`config.mk`:
```
export PLATFORM = ihp-sg13g2
export DESIGN_NAME = riscv_muldiv_unit_flat
export DESIGN_NICKNAME = d
export VERILOG_FILES = /design/src/rtl/riscv_muldiv_unit_if.sv /design/src/rtl/riscv_muldiv_unit.sv /design/src/flat_wrapper.sv
export SDC_FILE = /design/constraint.sdc
export NUM_CORES = 1
export LEC_CHECK = 0
export BUFFER_PORTS_ARGS = -buffer_cell sg13g2_buf_1
export CORE_MARGIN = 20
export CORE_UTILIZATION = 60
export DETAILED_ROUTE_END_ITERATION = 7
export PLACE_DENSITY_LB_ADDON = 0.3
export SLEW_MARGIN = 20
export SYNTH_ARGS = -nofsm -noshare
export SYNTH_HDL_FRONTEND = slang
export SYNTH_SLANG_ARGS = --single-unit
```
`constraint.sdc`:
```
create_clock -name clk -period 3.9 [get_ports clk]
set_input_delay 0.195 -clock clk [delete_from_list [all_inputs] [get_ports clk]]
set_output_delay 0.195 -clock clk [all_outputs]
set_load 0.02 [all_outputs]
```
`src/rtl/riscv_muldiv_unit_if.sv`:
```
// Issue and writeback handshake bundle for the iterative RV32M multiply/divide unit.
// The master side belongs to issue/writeback; the slave side belongs to the unit.
interface riscv_muldiv_unit_if #(
  parameter int XLEN  = 32,
  parameter int TAG_W = 5
);
  logic             in_valid;
  logic             in_ready;
  logic [2:0]       in_func;
  logic [XLEN-1:0]  in_a;
  logic [XLEN-1:0]  in_b;
  logic [TAG_W-1:0] in_tag;
  logic             out_valid;
  logic             out_ready;
  logic [XLEN-1:0]  out_result;
  logic [TAG_W-1:0] out_tag;

  modport master (
    output in_valid, in_func, in_a, in_b, in_tag, out_ready,
    input  in_ready, out_valid, out_result, out_tag
  );

  modport slave (
    input  in_valid, in_func, in_a, in_b, in_tag, out_ready,
    output in_ready, out_valid, out_result, out_tag
  );
endinterface

```
`src/rtl/riscv_muldiv_unit.sv`:
```
// Iterative RV32M execute unit: radix-2 shift-add multiply and restoring divide,
// one result bit per cycle, with a valid/ready result port and a pipeline flush.
module riscv_muldiv_unit #(
  parameter int XLEN  = 32,
  parameter int TAG_W = 5
) (
  input  logic                 clk,
  input  logic                 rst_n,
  input  logic                 flush,
  riscv_muldiv_unit_if.slave   bus
);

  localparam int CNT_W = $clog2(XLEN + 1);
  localparam logic [XLEN-1:0] INT_MIN = {1'b1, {(XLEN-1){1'b0}}};

  typedef enum logic [1:0] {IDLE, BUSY, DONE} state_t;

  typedef enum logic [2:0] {
    F_MUL    = 3'b000,
    F_MULH   = 3'b001,
    F_MULHSU = 3'b010,
    F_MULHU  = 3'b011,
    F_DIV    = 3'b100,
    F_DIVU   = 3'b101,
    F_REM    = 3'b110,
    F_REMU   = 3'b111
  } func_t;

  state_t             state;
  func_t              func_q;
  logic               neg_ab;    // product / quotient must be negated
  logic               neg_a;     // remainder must be negated
  logic [XLEN-1:0]    b_mag;
  logic [2*XLEN-1:0]  acc;
  logic [XLEN-1:0]    rem;
  logic [XLEN-1:0]    quo;
  logic [CNT_W-1:0]   cnt;
  logic [XLEN-1:0]    result_q;
  logic [TAG_W-1:0]   tag_q;

  // Accept-side decode
  func_t              in_f;
  logic               a_signed, b_signed, a_neg, b_neg;
  logic [XLEN-1:0]    a_mag_in, b_mag_in;
  logic               div_zero, div_ovf;
  logic [XLEN-1:0]    special_res;

  // NOTE: every always_comb output gets a value on every path (defaults first),
  // otherwise synthesis infers a latch to hold the missing case.
  always_comb begin
    in_f        = func_t'(bus.in_func);
    a_signed    = (in_f == F_MULH) || (in_f == F_MULHSU) || (in_f == F_DIV) || (in_f == F_REM);
    b_signed    = (in_f == F_MULH) || (in_f == F_DIV) || (in_f == F_REM);
    a_neg       = a_signed && bus.in_a[XLEN-1];
    b_neg       = b_signed && bus.in_b[XLEN-1];
    a_mag_in    = a_neg ? -bus.in_a : bus.in_a;
    b_mag_in    = b_neg ? -bus.in_b : bus.in_b;
    div_zero    = in_f[2] && (bus.in_b == '0);
    div_ovf     = in_f[2] && !in_f[0] && (bus.in_a == INT_MIN) && (bus.in_b == '1);
    special_res = '0;
    if (div_zero)
      special_res = in_f[1] ? bus.in_a : '1;
    else if (div_ovf)
      special_res = in_f[1] ? '0 : bus.in_a;
  end

  // One iteration of each datapath; the divider works on an XLEN+1 bit partial remainder
  logic [XLEN:0]      mul_sum;
  logic [2*XLEN-1:0]  acc_nx;
  logic [XLEN:0]      div_shift;
  logic [XLEN:0]      div_diff;
  logic [XLEN-1:0]    rem_nx;
  logic [XLEN-1:0]    quo_nx;

  always_comb begin
    mul_sum   = {1'b0, acc[2*XLEN-1:XLEN]} + (acc[0] ? {1'b0, b_mag} : '0);
    acc_nx    = {mul_sum, acc[XLEN-1:1]};
    div_shift = {rem, quo[XLEN-1]};
    div_diff  = div_shift - {1'b0, b_mag};
    // A borrow out of the top bit means the divisor did not fit: restore.
    rem_nx    = div_diff[XLEN] ? div_shift[XLEN-1:0] : div_diff[XLEN-1:0];
    quo_nx    = {quo[XLEN-2:0], ~div_diff[XLEN]};
  end

  // Sign fixup and result selection, applied on the final iteration
  logic [2*XLEN-1:0]  prod_fix;
  logic [XLEN-1:0]    quo_fix;
  logic [XLEN-1:0]    rem_fix;
  logic [XLEN-1:0]    final_res;

  always_comb begin
    prod_fix  = neg_ab ? -acc_nx : acc_nx;
    quo_fix   = neg_ab ? -quo_nx : quo_nx;
    rem_fix   = neg_a  ? -rem_nx : rem_nx;
    final_res = '0;
    unique case (func_q)
      F_MUL:                    final_res = prod_fix[XLEN-1:0];
      F_MULH, F_MULHSU, F_MULHU: final_res = prod_fix[2*XLEN-1:XLEN];
      F_DIV, F_DIVU:            final_res = quo_fix;
      default:                  final_res = rem_fix;
    endcase
  end

  // NOTE: sequential state uses non-blocking assignments only, so every register
  // samples the pre-edge values regardless of statement order.
  always_ff @(posedge clk or negedge rst_n) begin
    if (!rst_n) begin
      state    <= IDLE;
      func_q   <= F_MUL;
      neg_ab   <= 1'b0;
      neg_a    <= 1'b0;
      b_mag    <= '0;
      acc      <= '0;
      rem      <= '0;
      quo      <= '0;
      cnt      <= '0;
      result_q <= '0;
      tag_q    <= '0;
    end else if (flush) begin
      state <= IDLE;
    end else begin
      unique case (state)
        IDLE: begin
          if (bus.in_valid) begin
            func_q <= in_f;
            neg_ab <= a_neg ^ b_neg;
            neg_a  <= a_neg;
            b_mag  <= b_mag_in;
            acc    <= {{XLEN{1'b0}}, a_mag_in};
            rem    <= '0;
            quo    <= a_mag_in;
            cnt    <= CNT_W'(XLEN);
            tag_q  <= bus.in_tag;
            if (div_zero || div_ovf) begin
              result_q <= special_res;
              state    <= DONE;
            end else begin
              state <= BUSY;
            end
          end
        end
        BUSY: begin
          cnt <= cnt - 1'b1;
          if (func_q[2]) begin
            rem <= rem_nx;
            quo <= quo_nx;
          end else begin
            acc <= acc_nx;
          end
          if (cnt == CNT_W'(1)) begin
            result_q <= final_res;
            state    <= DONE;
          end
        end
        DONE: begin
          if (bus.out_ready) state <= IDLE;
        end
        default: state <= IDLE;
      endcase
    end
  end

  assign bus.in_ready   = (state == IDLE);
  assign bus.out_valid  = (state == DONE);
  assign bus.out_result = result_q;
  assign bus.out_tag    = tag_q;

endmodule

```
`src/flat_wrapper.sv`:
```
// flat-port wrapper written by rule: the top's interface ports become plain ports
module riscv_muldiv_unit_flat 
#(
  parameter int XLEN  = 32,
  parameter int TAG_W = 5
)
  (clk, rst_n, flush, bus_in_valid, bus_in_func, bus_in_a, bus_in_b, bus_in_tag, bus_out_ready, bus_in_ready, bus_out_valid, bus_out_result, bus_out_tag);
  riscv_muldiv_unit_if #(.XLEN(XLEN), .TAG_W(TAG_W)) bus_i ();
  input  logic clk;
  input  logic rst_n;
  input  logic flush;
  input wire logic [$bits(bus_i.in_valid)-1:0] bus_in_valid;
  input wire logic [$bits(bus_i.in_func)-1:0] bus_in_func;
  input wire logic [$bits(bus_i.in_a)-1:0] bus_in_a;
  input wire logic [$bits(bus_i.in_b)-1:0] bus_in_b;
  input wire logic [$bits(bus_i.in_tag)-1:0] bus_in_tag;
  input wire logic [$bits(bus_i.out_ready)-1:0] bus_out_ready;
  output wire logic [$bits(bus_i.in_ready)-1:0] bus_in_ready;
  output wire logic [$bits(bus_i.out_valid)-1:0] bus_out_valid;
  output wire logic [$bits(bus_i.out_result)-1:0] bus_out_result;
  output wire logic [$bits(bus_i.out_tag)-1:0] bus_out_tag;
  assign bus_i.in_valid = bus_in_valid;
  assign bus_i.in_func = bus_in_func;
  assign bus_i.in_a = bus_in_a;
  assign bus_i.in_b = bus_in_b;
  assign bus_i.in_tag = bus_in_tag;
  assign bus_i.out_ready = bus_out_ready;
  assign bus_in_ready = bus_i.in_ready;
  assign bus_out_valid = bus_i.out_valid;
  assign bus_out_result = bus_i.out_result;
  assign bus_out_tag = bus_i.out_tag;
  riscv_muldiv_unit #(.XLEN(XLEN), .TAG_W(TAG_W)) u_core (.clk(clk), .rst_n(rst_n), .flush(flush), .bus(bus_i));
endmodule
```
==> results of run 1 <==
-- cell type report --
cell class / instances / area, µm² / share of cell area
Multi-Input combinational cell: 2188 / 22000 / 0.589
Sequential cell: 210 / 10300 / 0.275
Antenna cell: 2 / 10.9 / 0.000291
Inverter: 124 / 675 / 0.0181
Timing Repair Buffer: 404 / 2960 / 0.0791
Clock buffer: 34 / 1430 / 0.0383
-- report_power, final --
part | switching, W | internal [W] | total (W)
Clock | 0.000682 | 0.00117 | 0.00185
Sequential | 0.000594 | 0.00390 | 0.00449
Combinational | 0.00325 | 0.00178 | 0.00504
-- what timing repair did --
action | 4_1_cts | 5_1_grt
resized for setup | 0 | 4
setup buffers | 0 | 6
endpoints found under the setup margin | 0 | 17
hold endpoints to repair | 0 | 0
-- registers in the layout (all words and copies together), names as in the netlist --
signal and flops:
u_core.bus.out_tag 5, u_core.neg_ab 1, u_core.b_mag 32, u_core.quo 32
u_core.cnt 6, u_core.rem 32, u_core.bus.out_result 32, u_core.acc 64
u_core.func_q 3, u_core.neg_a 1, u_core.state 2
-- worst paths after layout --
| path | to | slack [ns] |
|---|---|---|
| worst max-delay path | u_core.bus.out_result[31] | 0.17 |
| worst min-delay path | u_core.bus.out_tag[0] | 0.07 |
| worst max register to register | u_core.bus.out_result[31] | 0.17 |
| worst min register to register | u_core.bus.out_result[17] | 0.30 |
| max in group asynchronous | u_core.b_mag[10] | 2.56 |
| min in group asynchronous | u_core.cnt[2] | 0.24 |
-- layer usage --
metal	GRT usage	wire (µm)
Metal3	0.219	39100
Metal2	0.350	42500
Metal5	0	198
Metal4	0.0154	9100
-- placed cells by master (no fill, tap or decap), types with 12 or more instances in the layout --
| cell | netlist | final |
|---|---|---|
| nand2b_1 | 68 | 67 |
| a21oi_1 | 170 | 170 |
| dfrbpq_1 | 210 | 210 |
| buf_1 | 337 | 393 |
| xor2_1 | 79 | 79 |
| nor2b_1 | 41 | 41 |
| mux2_1 | 34 | 34 |
| a221oi_1 | 61 | 61 |
| and3_1 | 12 | 12 |
| a21o_1 | 42 | 42 |
| nor2_1 | 214 | 213 |
| nor3_1 | 79 | 79 |
| nor4_1 | 43 | 42 |
| a22oi_1 | 113 | 113 |
| nand2_1 | 370 | 370 |
| nand3b_1 | 15 | 15 |
| and2_1 | 46 | 46 |
| or2_1 | 27 | 27 |
| and4_1 | 19 | 19 |
| buf_16 | 0 | 29 |
| xnor2_1 | 204 | 204 |
| inv_1 | 124 | 124 |
| o21ai_1 | 353 | 353 |
| or3_1 | 28 | 28 |
| nand4_1 | 52 | 52 |
| nand3_1 | 92 | 92 |
-- metrics by stage --
| step | utilization | power [W] | setup slack (ns) |
|---|---|---|---|
| 4_1_cts | 0.627 | 0.0112 | 0.142 |
| 5_1_grt | 0.629 | 0.0120 | 0.00131 |
| 2_1_floorplan | - | 0.00803 | 0.899 |
| 3_5_place_dp | 0.603 | 0.00938 | 0.183 |
| 3_3_place_gp | 0.603 | 0.00923 | 0.297 |
| 6_report | 0.629 | 0.0114 | 0.169 |
-- cell families (layout without fill, tap and decap cells) --
kind of cell	count (synthesis)	after routing	synth area share
DFF	210	210	0.284
AOI/OAI and AO/OA	742	742	0.205
other	0	2	0
xor gates and xnor gates	283	283	0.113
buffers and inverters	532	562	0.110
and+or+nand+nor	1128	1128	0.270
muxes	35	35	0.0176
==> metrics.md, run 1 <==
| Metric | Value |
|---|---|
| Status | complete, no violations |
| Area grow syn2layout | 3.01% |
| Max VDD drop | about 13000 µV |
| Vias per cell | just over 7 |
| Fin cells | around 3000 |
| Clk sinks | 210 |
| Worst Path Buf+Inv | 1 |
| TritonRoute pass-1 iters | 5 |
| Share of cells above drive strength 1 | 0.0226 |
| RR Startpoint | u_core.b_mag[0] |
| Crit-path cells | nand2b_2, a221oi_1, or4_1, nand3_1, a221oi_1, nor2b_1, o21ai_1, buf_1, a22oi_1, nand3b_1, nor3_1, nand3_1, nor3_2, nand2_2, o21ai_1, xor2_1, a221oi_1, o21ai_1 |
| Vias | approximately 21000 |
| Critical Path RT | just over 4 ns |
| Post-CTS Hold Buffers | 0 |
| Tightest Pin Transition | between 0.8 and 0.9 ns |
| RSZ-0062 raised after global routing | no |
| Most common cell in the netlist | nand2_1 |
| Setup crit start kind | register |
| Hold Startpoint | bus_in_tag[0] |
| # rows | between 60 and 70 |
| Fin. max-slew vios | 0 |
| Number of remaining DRC errors | 0 |
| Die H | 286 µm |
| Mapped cell area | ~36000 µm² |
| Slew HR | 0.644 |
| Synth top area share | 0.284 |
| Die area | just over 80000 µm² |
| Clk buf depth | 3 |
| Synthesized flop and latch total | 210 |
| CTS buffer count | 32 |
| Min cycle time layout | between 3 and 4 ns |
| Inst Count DP | between 2000 and 3000 |
| Max-Cap Viols | 0 |
| Post-synth top cells | 370 x nand2_1, 353 x o21ai_1, 337 x buf_1, 214 x nor2_1, 210 x dfrbpq_1 |
| Pwr/cell area | between 300 and 400 nW/µm² |
| Synth Warn # | 1 |
| Worst path top cell family by delay | simple AND/OR/NAND/NOR gates |
| Die X-Extent | 286 µm |
| Hpwl dp | 74000 µm |
| Worst skew pair latency | between 0.3 and 0.4 ns |
| R2R depth | 18 |
| Final estimated routing congestion in global placement | 0.557 |
| Max Freq | 268 MHz |
| Min Hold Slack | 0.0712 ns |
| Register area share after synthesis | 0.284 |
| Unique masters post-synth | 37 |
| Overall Global Routing Usage | 0.142 |
| CP arrival | roughly 4 ns |
| Setup Total Neg Slack | 0 ns |
| Synthesized netlist cell count | about 3000 |
| IO Count | 116 |
| Hold crit path type | in -> reg |
| Core ar. | approximately 59000 µm² |
| # port buffers | ~120 |
| Initial detailed-routing violation count | 1840 |
| Final Cell Area | between 30000 and 40000 µm² |
| Nets | just over 3000 |
| First-pass GRT wire length | roughly 140000 µm |
| Clk_skew | 0.0155 ns |
| Largest stage delay, worst path | 0.28 ns |
| Kind of critical path | reg -> reg |
| N_taps | 0 |
| Crit-path slowest cell | dfrbpq_1 |
| Final Hold Viols | 0 |
| Routed WL per cell | about 31 µm |
| # H-tree levels | 2 |
| Top post-synthesis cells by area | dfrbpq_1 28%, o21ai_1 8.8%, xnor2_1 8.2% |
| Critical path depth | 18 |
| Routed Antenna Nets | 0 |
| CP max FO | 7 |
| Number of global-route vias before repair | 19918 |
| Total wire length | roughly 90000 µm |
| Avg Cell Area, Syn | approximately 12 µm² |
| Clk slew on worst S/H paths | around 0.030 ns |
| Area after DPL | roughly 36000 µm² |
| Largest area contributor in the netlist | dfrbpq_1 |
| Worst hold stages | 2 |
| Clock root buffer | buf_8 |
| Crit. End Element | register |
| Setup violations, final | 0 |
| Top_reg_cell synth | dfrbpq_1 |
| Crit path from | u_core.b_mag[0] |
| Grt total ovfl | 0 |
| Crit share post-route | 0.957 |
| Largest net degree at the start of global routing | 9 |
| Post-synth net total | approximately 3000 |
| TritonCTS clock tree | done |
| Initial antenna violation count | 2 |
| Fillers | roughly 3200 |
| Max-fanout violation count | 0 |
| LEAKAGE | 1550 nW |
| Initial core utilization | 0.610 |
No activity file was read; power rests on OpenSTA's default activity.
==> run 2, diff against run 1 <==
--- a/config.mk
+++ b/config.mk
@@ -5,6 +5,7 @@
 export SDC_FILE = /design/constraint.sdc
 export NUM_CORES = 1
 export LEC_CHECK = 0
+export ABC_AREA = 1
 export BUFFER_PORTS_ARGS = -buffer_cell sg13g2_buf_1
 export CORE_MARGIN = 20
 export CORE_UTILIZATION = 60
==> run 2 against run 1 <==
- the flow now finishes with violations (negative setup slack)
- fmax fell by 26%
- routed wire length rose by 8.1%
- global-route usage rose by 2.8 points
- final cell count rose by 15%
- clock power barely moved
- non-clock buffer count rose by 584
- register-to-register slack got worse by 1.3 ns
==> metrics.md, run 2 <==
| Metric | Value |
|---|---|
| Kind of critical path | reg -> reg |
| Crit-path slowest cell | dfrbpq_1 |
| Register area share after synthesis | 0.335 |
| Critical path depth | 54 |
| CTS buffer count | 32 |
| Worst Path Buf+Inv | 11 |
| Pwr/cell area | roughly 310 nW/µm² |
| Synthesized flop and latch total | between 200 and 250 |
| # rows | 59 |
| Synth top area share | 0.335 |
| First-pass GRT wire length | roughly 140000 µm |
| # H-tree levels | 2 |
| Synth Warn # | 1 |
| Grt total ovfl | 0 |
| Max Freq | 198 MHz |
| Final Hold Viols | 0 |
| Number of global-route vias before repair | between 20000 and 25000 |
| Initial antenna violation count | 0 |
| Die H | between 200 and 300 µm |
| Top_reg_cell synth | dfrbpq_1 |
| Top post-synthesis cells by area | dfrbpq_1 33%, nand2_1 9.2%, o21ai_1 8.3% |
| Vias | 23095 |
| Pre-CTS setup slack | -0.890 ns |
| LEAKAGE | 989 nW |
| Initial core utilization | 0.610 |
| Worst skew pair latency | approximately 0.31 ns |
| Diodes inserted | 0 |
| Clk buf depth | 3 |
| Die X-Extent | between 200 and 300 µm |
| Initial detailed-routing violation count | 2282 |
| Largest area contributor in the netlist | dfrbpq_1 |
| Nets | 3474 |
| Reg with most FFs | u_core.acc |
| N_taps | 0 |
| IO Count | roughly 120 |
| Vias per cell | between 6 and 7 |
| CP arrival | 5.23 ns |
| Failing checks | negative setup slack |
| Reg2reg setup slack | -1.14 ns |
| Mapped cell area | a little over 30000 µm² |
| Max reg flops | 64 |
| Worst path top cell family by delay | simple AND/OR/NAND/NOR gates |
| Commonest non-fill, non-tap cell in the layout | buf_1 |
| Setup violations, final | 38 |
| R2R depth | 54 |
| Total wire length | about 98000 µm |
| Post-synth top cells | 389 x nand2_1, 282 x inv_1, 280 x o21ai_1, 242 x nor2_1, 231 x a21oi_1 |
| Area occupied by multi-input gates | between 15000 and 20000 µm² |
| Status | finished, violations left |
| Crit share post-route | 1.29 |
| Hold crit path type | in -> reg |
| Max-fanout violation count | 0 |
| Largest net degree at the start of global routing | 9 |
| RSZ-0062 raised after global routing | yes |
| Slew HR | 0.673 |
| Fin. max-slew vios | 0 |
| Share of cells above drive strength 1 | 0.110 |
| Overall Global Routing Usage | 0.171 |
| Worst hold stages | 2 |
| Largest stage delay, worst path | approximately 0.18 ns |
| TritonCTS clock tree | done |
| Critical Path RT | a little over 4 ns |
| Routed WL per cell | between 20 and 30 µm |
| Synthesized netlist cell count | between 2000 and 3000 |
| Max VDD drop | 9240 µV |
| Min cycle time layout | 5.04 ns |
| TritonRoute pass-1 iters | 5 |
| Unique masters post-synth | 34 |
| Area grow syn2layout | 27.1% |
| Core ar. | slightly above 50000 µm² |
| Clk_skew | between 0.01 and 0.015 ns |
| CP max FO | 4 |
| Crit. End Element | register |
| Tightest Pin Transition | between 0.8 and 0.9 ns |
| Number of remaining DRC errors | 0 |
| Final worst slack | -1.14 ns |
| Clk sinks | 210 |
| Storage cell area | 10300 µm² |
| Routed Antenna Nets | 0 |
| Setup crit start kind | register |
| Post-CTS Hold Buffers | 0 |
| # port buffers | between 100 and 150 |
| Commonest non-fill, non-tap cells in the layout | 893 x buf_1, 324 x nand2_1, 280 x o21ai_1, 258 x inv_1, 213 x a21oi_1 |
| Avg Cell Area, Syn | between 10 and 15 µm² |
| Final estimated routing congestion in global placement | between 0.5 and 0.6 |
| Post-synth net total | around 2700 |
| Most common cell in the netlist | nand2_1 |
| Die area | between 70000 and 80000 µm² |
| Clk slew on worst S/H paths | ~0.03 ns |
| Most used cell, CP | nand2_2 |
| Fillers | ~2100 |
| Hpwl dp | roughly 63000 µm |
| Max-Cap Viols | 0 |
| Clock root buffer | buf_8 |
| Min Hold Slack | between 0.07 and 0.08 ns |
-- run 2: cell count changes after synthesis, moves of 61 or more --
cell and change:
buf_1 -144, nand3_1 +73, xnor2_1 -129, o21ai_1 -73
inv_1 +158, a21oi_1 +61
-- run 2: metal layers --
metal | vias to the layer above | global-route usage | routed length [µm]
Metal3 | 2296 | 0.229 | 36700
Metal2 | 10448 | 0.425 | 42800
Metal1 | 10274 | - | -
Metal4 | 77 | 0.0570 | 18400
Metal5 | - | 0.000541 | 385
-- run 2: stage by stage --
step	setup TNS [ns]	instances	instance area, µm²	power, W	utilization
2_1_floorplan	-1.40	2589	30800	0.00764	-
3_3_place_gp	-23.93	2987	33700	0.00905	0.669
5_1_grt	-35.32	3397	39100	0.0128	0.775
3_5_place_dp	-27.00	2987	33700	0.00923	0.669
6_report	-24.58	3397	39100	0.0122	0.775
4_1_cts	-8.99	3394	38100	0.0116	0.756
-- run 2: timing repair --
| action | 4_1_cts | 5_1_grt |
|---|---|---|
| setup buffers | 389 | 184 |
| endpoints found under the setup margin | 34 | 59 |
| resized for setup | 48 | 198 |
| pin swaps | 69 | 158 |
-- run 2: area by class of cell --
cell class                 count  area share
multi-input combinational   1874       0.457
sequential                   210       0.263
timing repair buffer         988       0.201
inverter                     291      0.0424
clock buffer                  34      0.0367
-- run 2: report_power, final --
group          internal, W  total [W]  switching, W
Combinational      0.00216    0.00589       0.00372
Sequential         0.00397    0.00446      0.000487
Clock              0.00117    0.00186      0.000690
Total              0.00730     0.0122       0.00490
-- run 2: cell families (layout without fill, tap and decap cells) --
family | Yosys count | count (layout) | synth area share
flip-flops | 210 | 210 | 0.335
AND/OR/NAND/NOR | 1149 | 1149 | 0.315
AO/OA/AOI/OAI | 613 | 613 | 0.190
multiplexers | 6 | 6 | 0.00354
buffers and inverters | 505 | 1313 | 0.108
XOR/XNOR | 106 | 106 | 0.0500
-- run 2: worst register-to-register path, delay by kind of cell, from the launching register on --
| kind | cells | stage delay, ns |
|---|---|---|
| DFF | 1 | 0.18 |
| AOI/OAI and AO/OA | 5 | 0.57 |
| buffers and inverters | 11 | 1.07 |
| and+or+nand+nor | 38 | 3.07 |
-- run 2: final timing paths --
check                                          start                        end
max                                  u_core.b_mag[1]  u_core.bus.out_result[18]
min                                    bus_in_tag[2]      u_core.bus.out_tag[2]
max reg2reg                          u_core.b_mag[1]  u_core.bus.out_result[18]
min reg2reg                u_core.bus.out_result[14]  u_core.bus.out_result[14]
max in group asynchronous                      rst_n            u_core.b_mag[5]
min in group asynchronous                      rst_n  u_core.bus.out_result[27]
==> run 3, diff against run 2 <==
--- a/config.mk
+++ b/config.mk
@@ -10,7 +10,7 @@
 export CORE_MARGIN = 20
 export CORE_UTILIZATION = 60
 export DETAILED_ROUTE_END_ITERATION = 7
-export PLACE_DENSITY_LB_ADDON = 0.3
+export PLACE_DENSITY = 0.8
 export SLEW_MARGIN = 20
 export SYNTH_ARGS = -nofsm -noshare
 export SYNTH_HDL_FRONTEND = slang
==> run 3 against run 2 <==
- the run still ends with negative setup slack unresolved
- sequential cell count did not move
- clock-buffer cell count did not move
- non-clock buffer count rose by 69
- clock skew rose by 0.0014 ns
- final cell count rose by 2.0%
- power rose by 0.38%
- die area did not move
- critical path depth did not move
- combinational power barely moved
- global-route usage rose by 0.64 points
- critical endpoint is now u_core.bus.out_result[29]
- largest cell class unchanged
==> metrics.md, run 3 (synthesized netlist as in run 2, its figures left out) <==
| Metric | Value |
|---|---|
| Status | finished, violations left |
| Failing checks | negative setup slack |
| Total wire length | just over 100000 µm |
| Die area | ~71000 µm² |
| Initial detailed-routing violation count | between 2000 and 2500 |
| Max Freq | between 200 and 250 MHz |
| Number of global-route vias before repair | about 21000 |
| Vias | between 20000 and 25000 |
| Initial antenna violation count | 0 |
| Diodes inserted | 0 |
| Clk sinks | 210 |
| # H-tree levels | 2 |
| Max-Cap Viols | 0 |
| N_taps | 0 |
| Tightest Pin Transition | roughly 0.60 ns |
| Initial core utilization | 0.610 |
| RSZ-0062 raised after global routing | yes |
| Worst skew pair latency | 0.32 ns |
| Clk_skew | 0.0128 ns |
| TritonCTS clock tree | done |
| LEAKAGE | roughly 960 nW |
| Crit. End Element | register |
| Hpwl dp | about 64000 µm |
| Grt total ovfl | 0 |
| Setup Total Neg Slack | -23.31 ns |
| CTS buffer count | 32 |
| Max VDD drop | between 10000 and 15000 µV |
| Clk buf depth | 3 |
| Clock root buffer | buf_8 |
| Area grow syn2layout | 29.5% |
| Largest net degree at the start of global routing | 9 |
| Commonest non-fill, non-tap cell in the layout | buf_1 |
| Critical Path RT | between 4 and 5 ns |
| Min cycle time layout | roughly 5 ns |
| Reg with most FFs | u_core.acc |
| Crit-path slowest cell | nor3_2 |
| Slew HR | 0.763 |
| Largest stage delay, worst path | ~0.21 ns |
| TritonRoute pass-1 iters | 7 |
| Routed Antenna Nets | 0 |
| Layout Utilization | 0.790 |
| Setup violations, final | 35 |
| Final worst slack | -1.03 ns |
| Fillers | around 2000 |
| Number of remaining DRC errors | 0 |
| Share of cells above drive strength 1 | 0.121 |
| Hold crit path type | in -> reg |
| Overall Global Routing Usage | 0.177 |
| Nets | between 3000 and 4000 |
| IO Count | 116 |
| First-pass GRT wire length | 148000 µm |
| Clk slew on worst S/H paths | around 0.030 ns |
| Max reg flops | 64 |
| Routed WL per cell | about 30 µm |
| Final Hold Viols | 0 |
| Vias per cell | roughly 7 |
| Setup crit start kind | register |
| Kind of critical path | reg -> reg |
| Max-fanout violation count | 0 |
| Core ar. | 50400 µm² |
| Pwr/cell area | around 300 nW/µm² |
| Fin. max-slew vios | 0 |
| CP max FO | 5 |
| Die H | 266 µm |
| Crit share post-route | 1.26 |
| Final estimated routing congestion in global placement | roughly 0.53 |
| # rows | around 60 |
| # port buffers | 115 |
| Commonest non-fill, non-tap cells in the layout | 962 x buf_1, 303 x nand2_1, 280 x o21ai_1, 256 x inv_1, 208 x nor2_1 |
| CP arrival | about 5.1 ns |
| Die X-Extent | 266 µm |
| Most used cell, CP | nand2_2 |
[run 3: cell type report]
type / count / area, µm² / area share
clock buffers: 34 / 1430 / 0.0360
inverters: 291 / 1670 / 0.0419
multi-input cells: 1874 / 18000 / 0.452
flip-flops and latches: 210 / 10300 / 0.258
repair buffers: 1057 / 8410 / 0.211
[run 3: power breakdown]
group	internal [W]	switching [W]
Sequential	0.00397	0.000517
Combinational	0.00212	0.00378
Clock	0.00117	0.000690
Total	0.00726	0.00499
[run 3: per-stage QoR]
step / cell area [µm²] / hold WS [ns] / std cells / total power [W] / worst slack (ns)
after floorplan: 30800 / 0.268 / 2589 / 0.00764 / -0.361
after global placement: 33700 / 0.281 / 2981 / 0.00905 / -0.748
after detailed placement: 33700 / 0.287 / 2982 / 0.00924 / -1.12
after CTS: 38600 / 0.0428 / 3439 / 0.0114 / -0.398
after global routing: 39800 / 0.0428 / 3466 / 0.0128 / -1.29
final: 39800 / 0.0703 / 3466 / 0.0122 / -1.03
[run 3: metal layers]
| metal | routed length (µm) | up-vias | GRT usage | part of all wire |
|---|---|---|---|---|
| Metal5 | 425 | - | 0 | 0.0042 |
| Metal4 | 20800 | 115 | 0.0675 | 0.20 |
| Metal3 | 37300 | 2514 | 0.231 | 0.36 |
| Metal2 | 43800 | 10629 | 0.441 | 0.43 |
| Metal1 | - | 10419 | - | - |
[run 3: final timing paths]
check	endpoint	slack [ns]	from	cells after the start
min reg2reg	u_core.bus.out_result[2]	0.29	u_core.bus.out_result[2]	2
max reg2reg	u_core.bus.out_result[29]	-1.03	u_core.b_mag[1]	54
max	u_core.bus.out_result[29]	-1.03	u_core.b_mag[1]	54
min in group asynchronous	u_core.acc[31]	0.30	rst_n	1
min	u_core.bus.out_tag[0]	0.07	bus_in_tag[0]	2
max in group asynchronous	u_core.rem[8]	2.57	rst_n	5
[run 3: critical path: cells and delay by family, from the launching register on]
family | cells | cell delay, ns
AOI/OAI and AO/OA | 4 | 0.54
buffers and inverters | 7 | 0.61
DFF | 1 | 0.20
and+or+nand+nor | 43 | 3.51
[run 3: timing repair]
item | CTS | global route
gates resized for setup | 88 | 221
setup buffers | 462 | 149
pin swaps | 83 | 142
setup endpoints to repair | 36 | 61
hold buffers | 0 | 0
cloned | 0 | 0
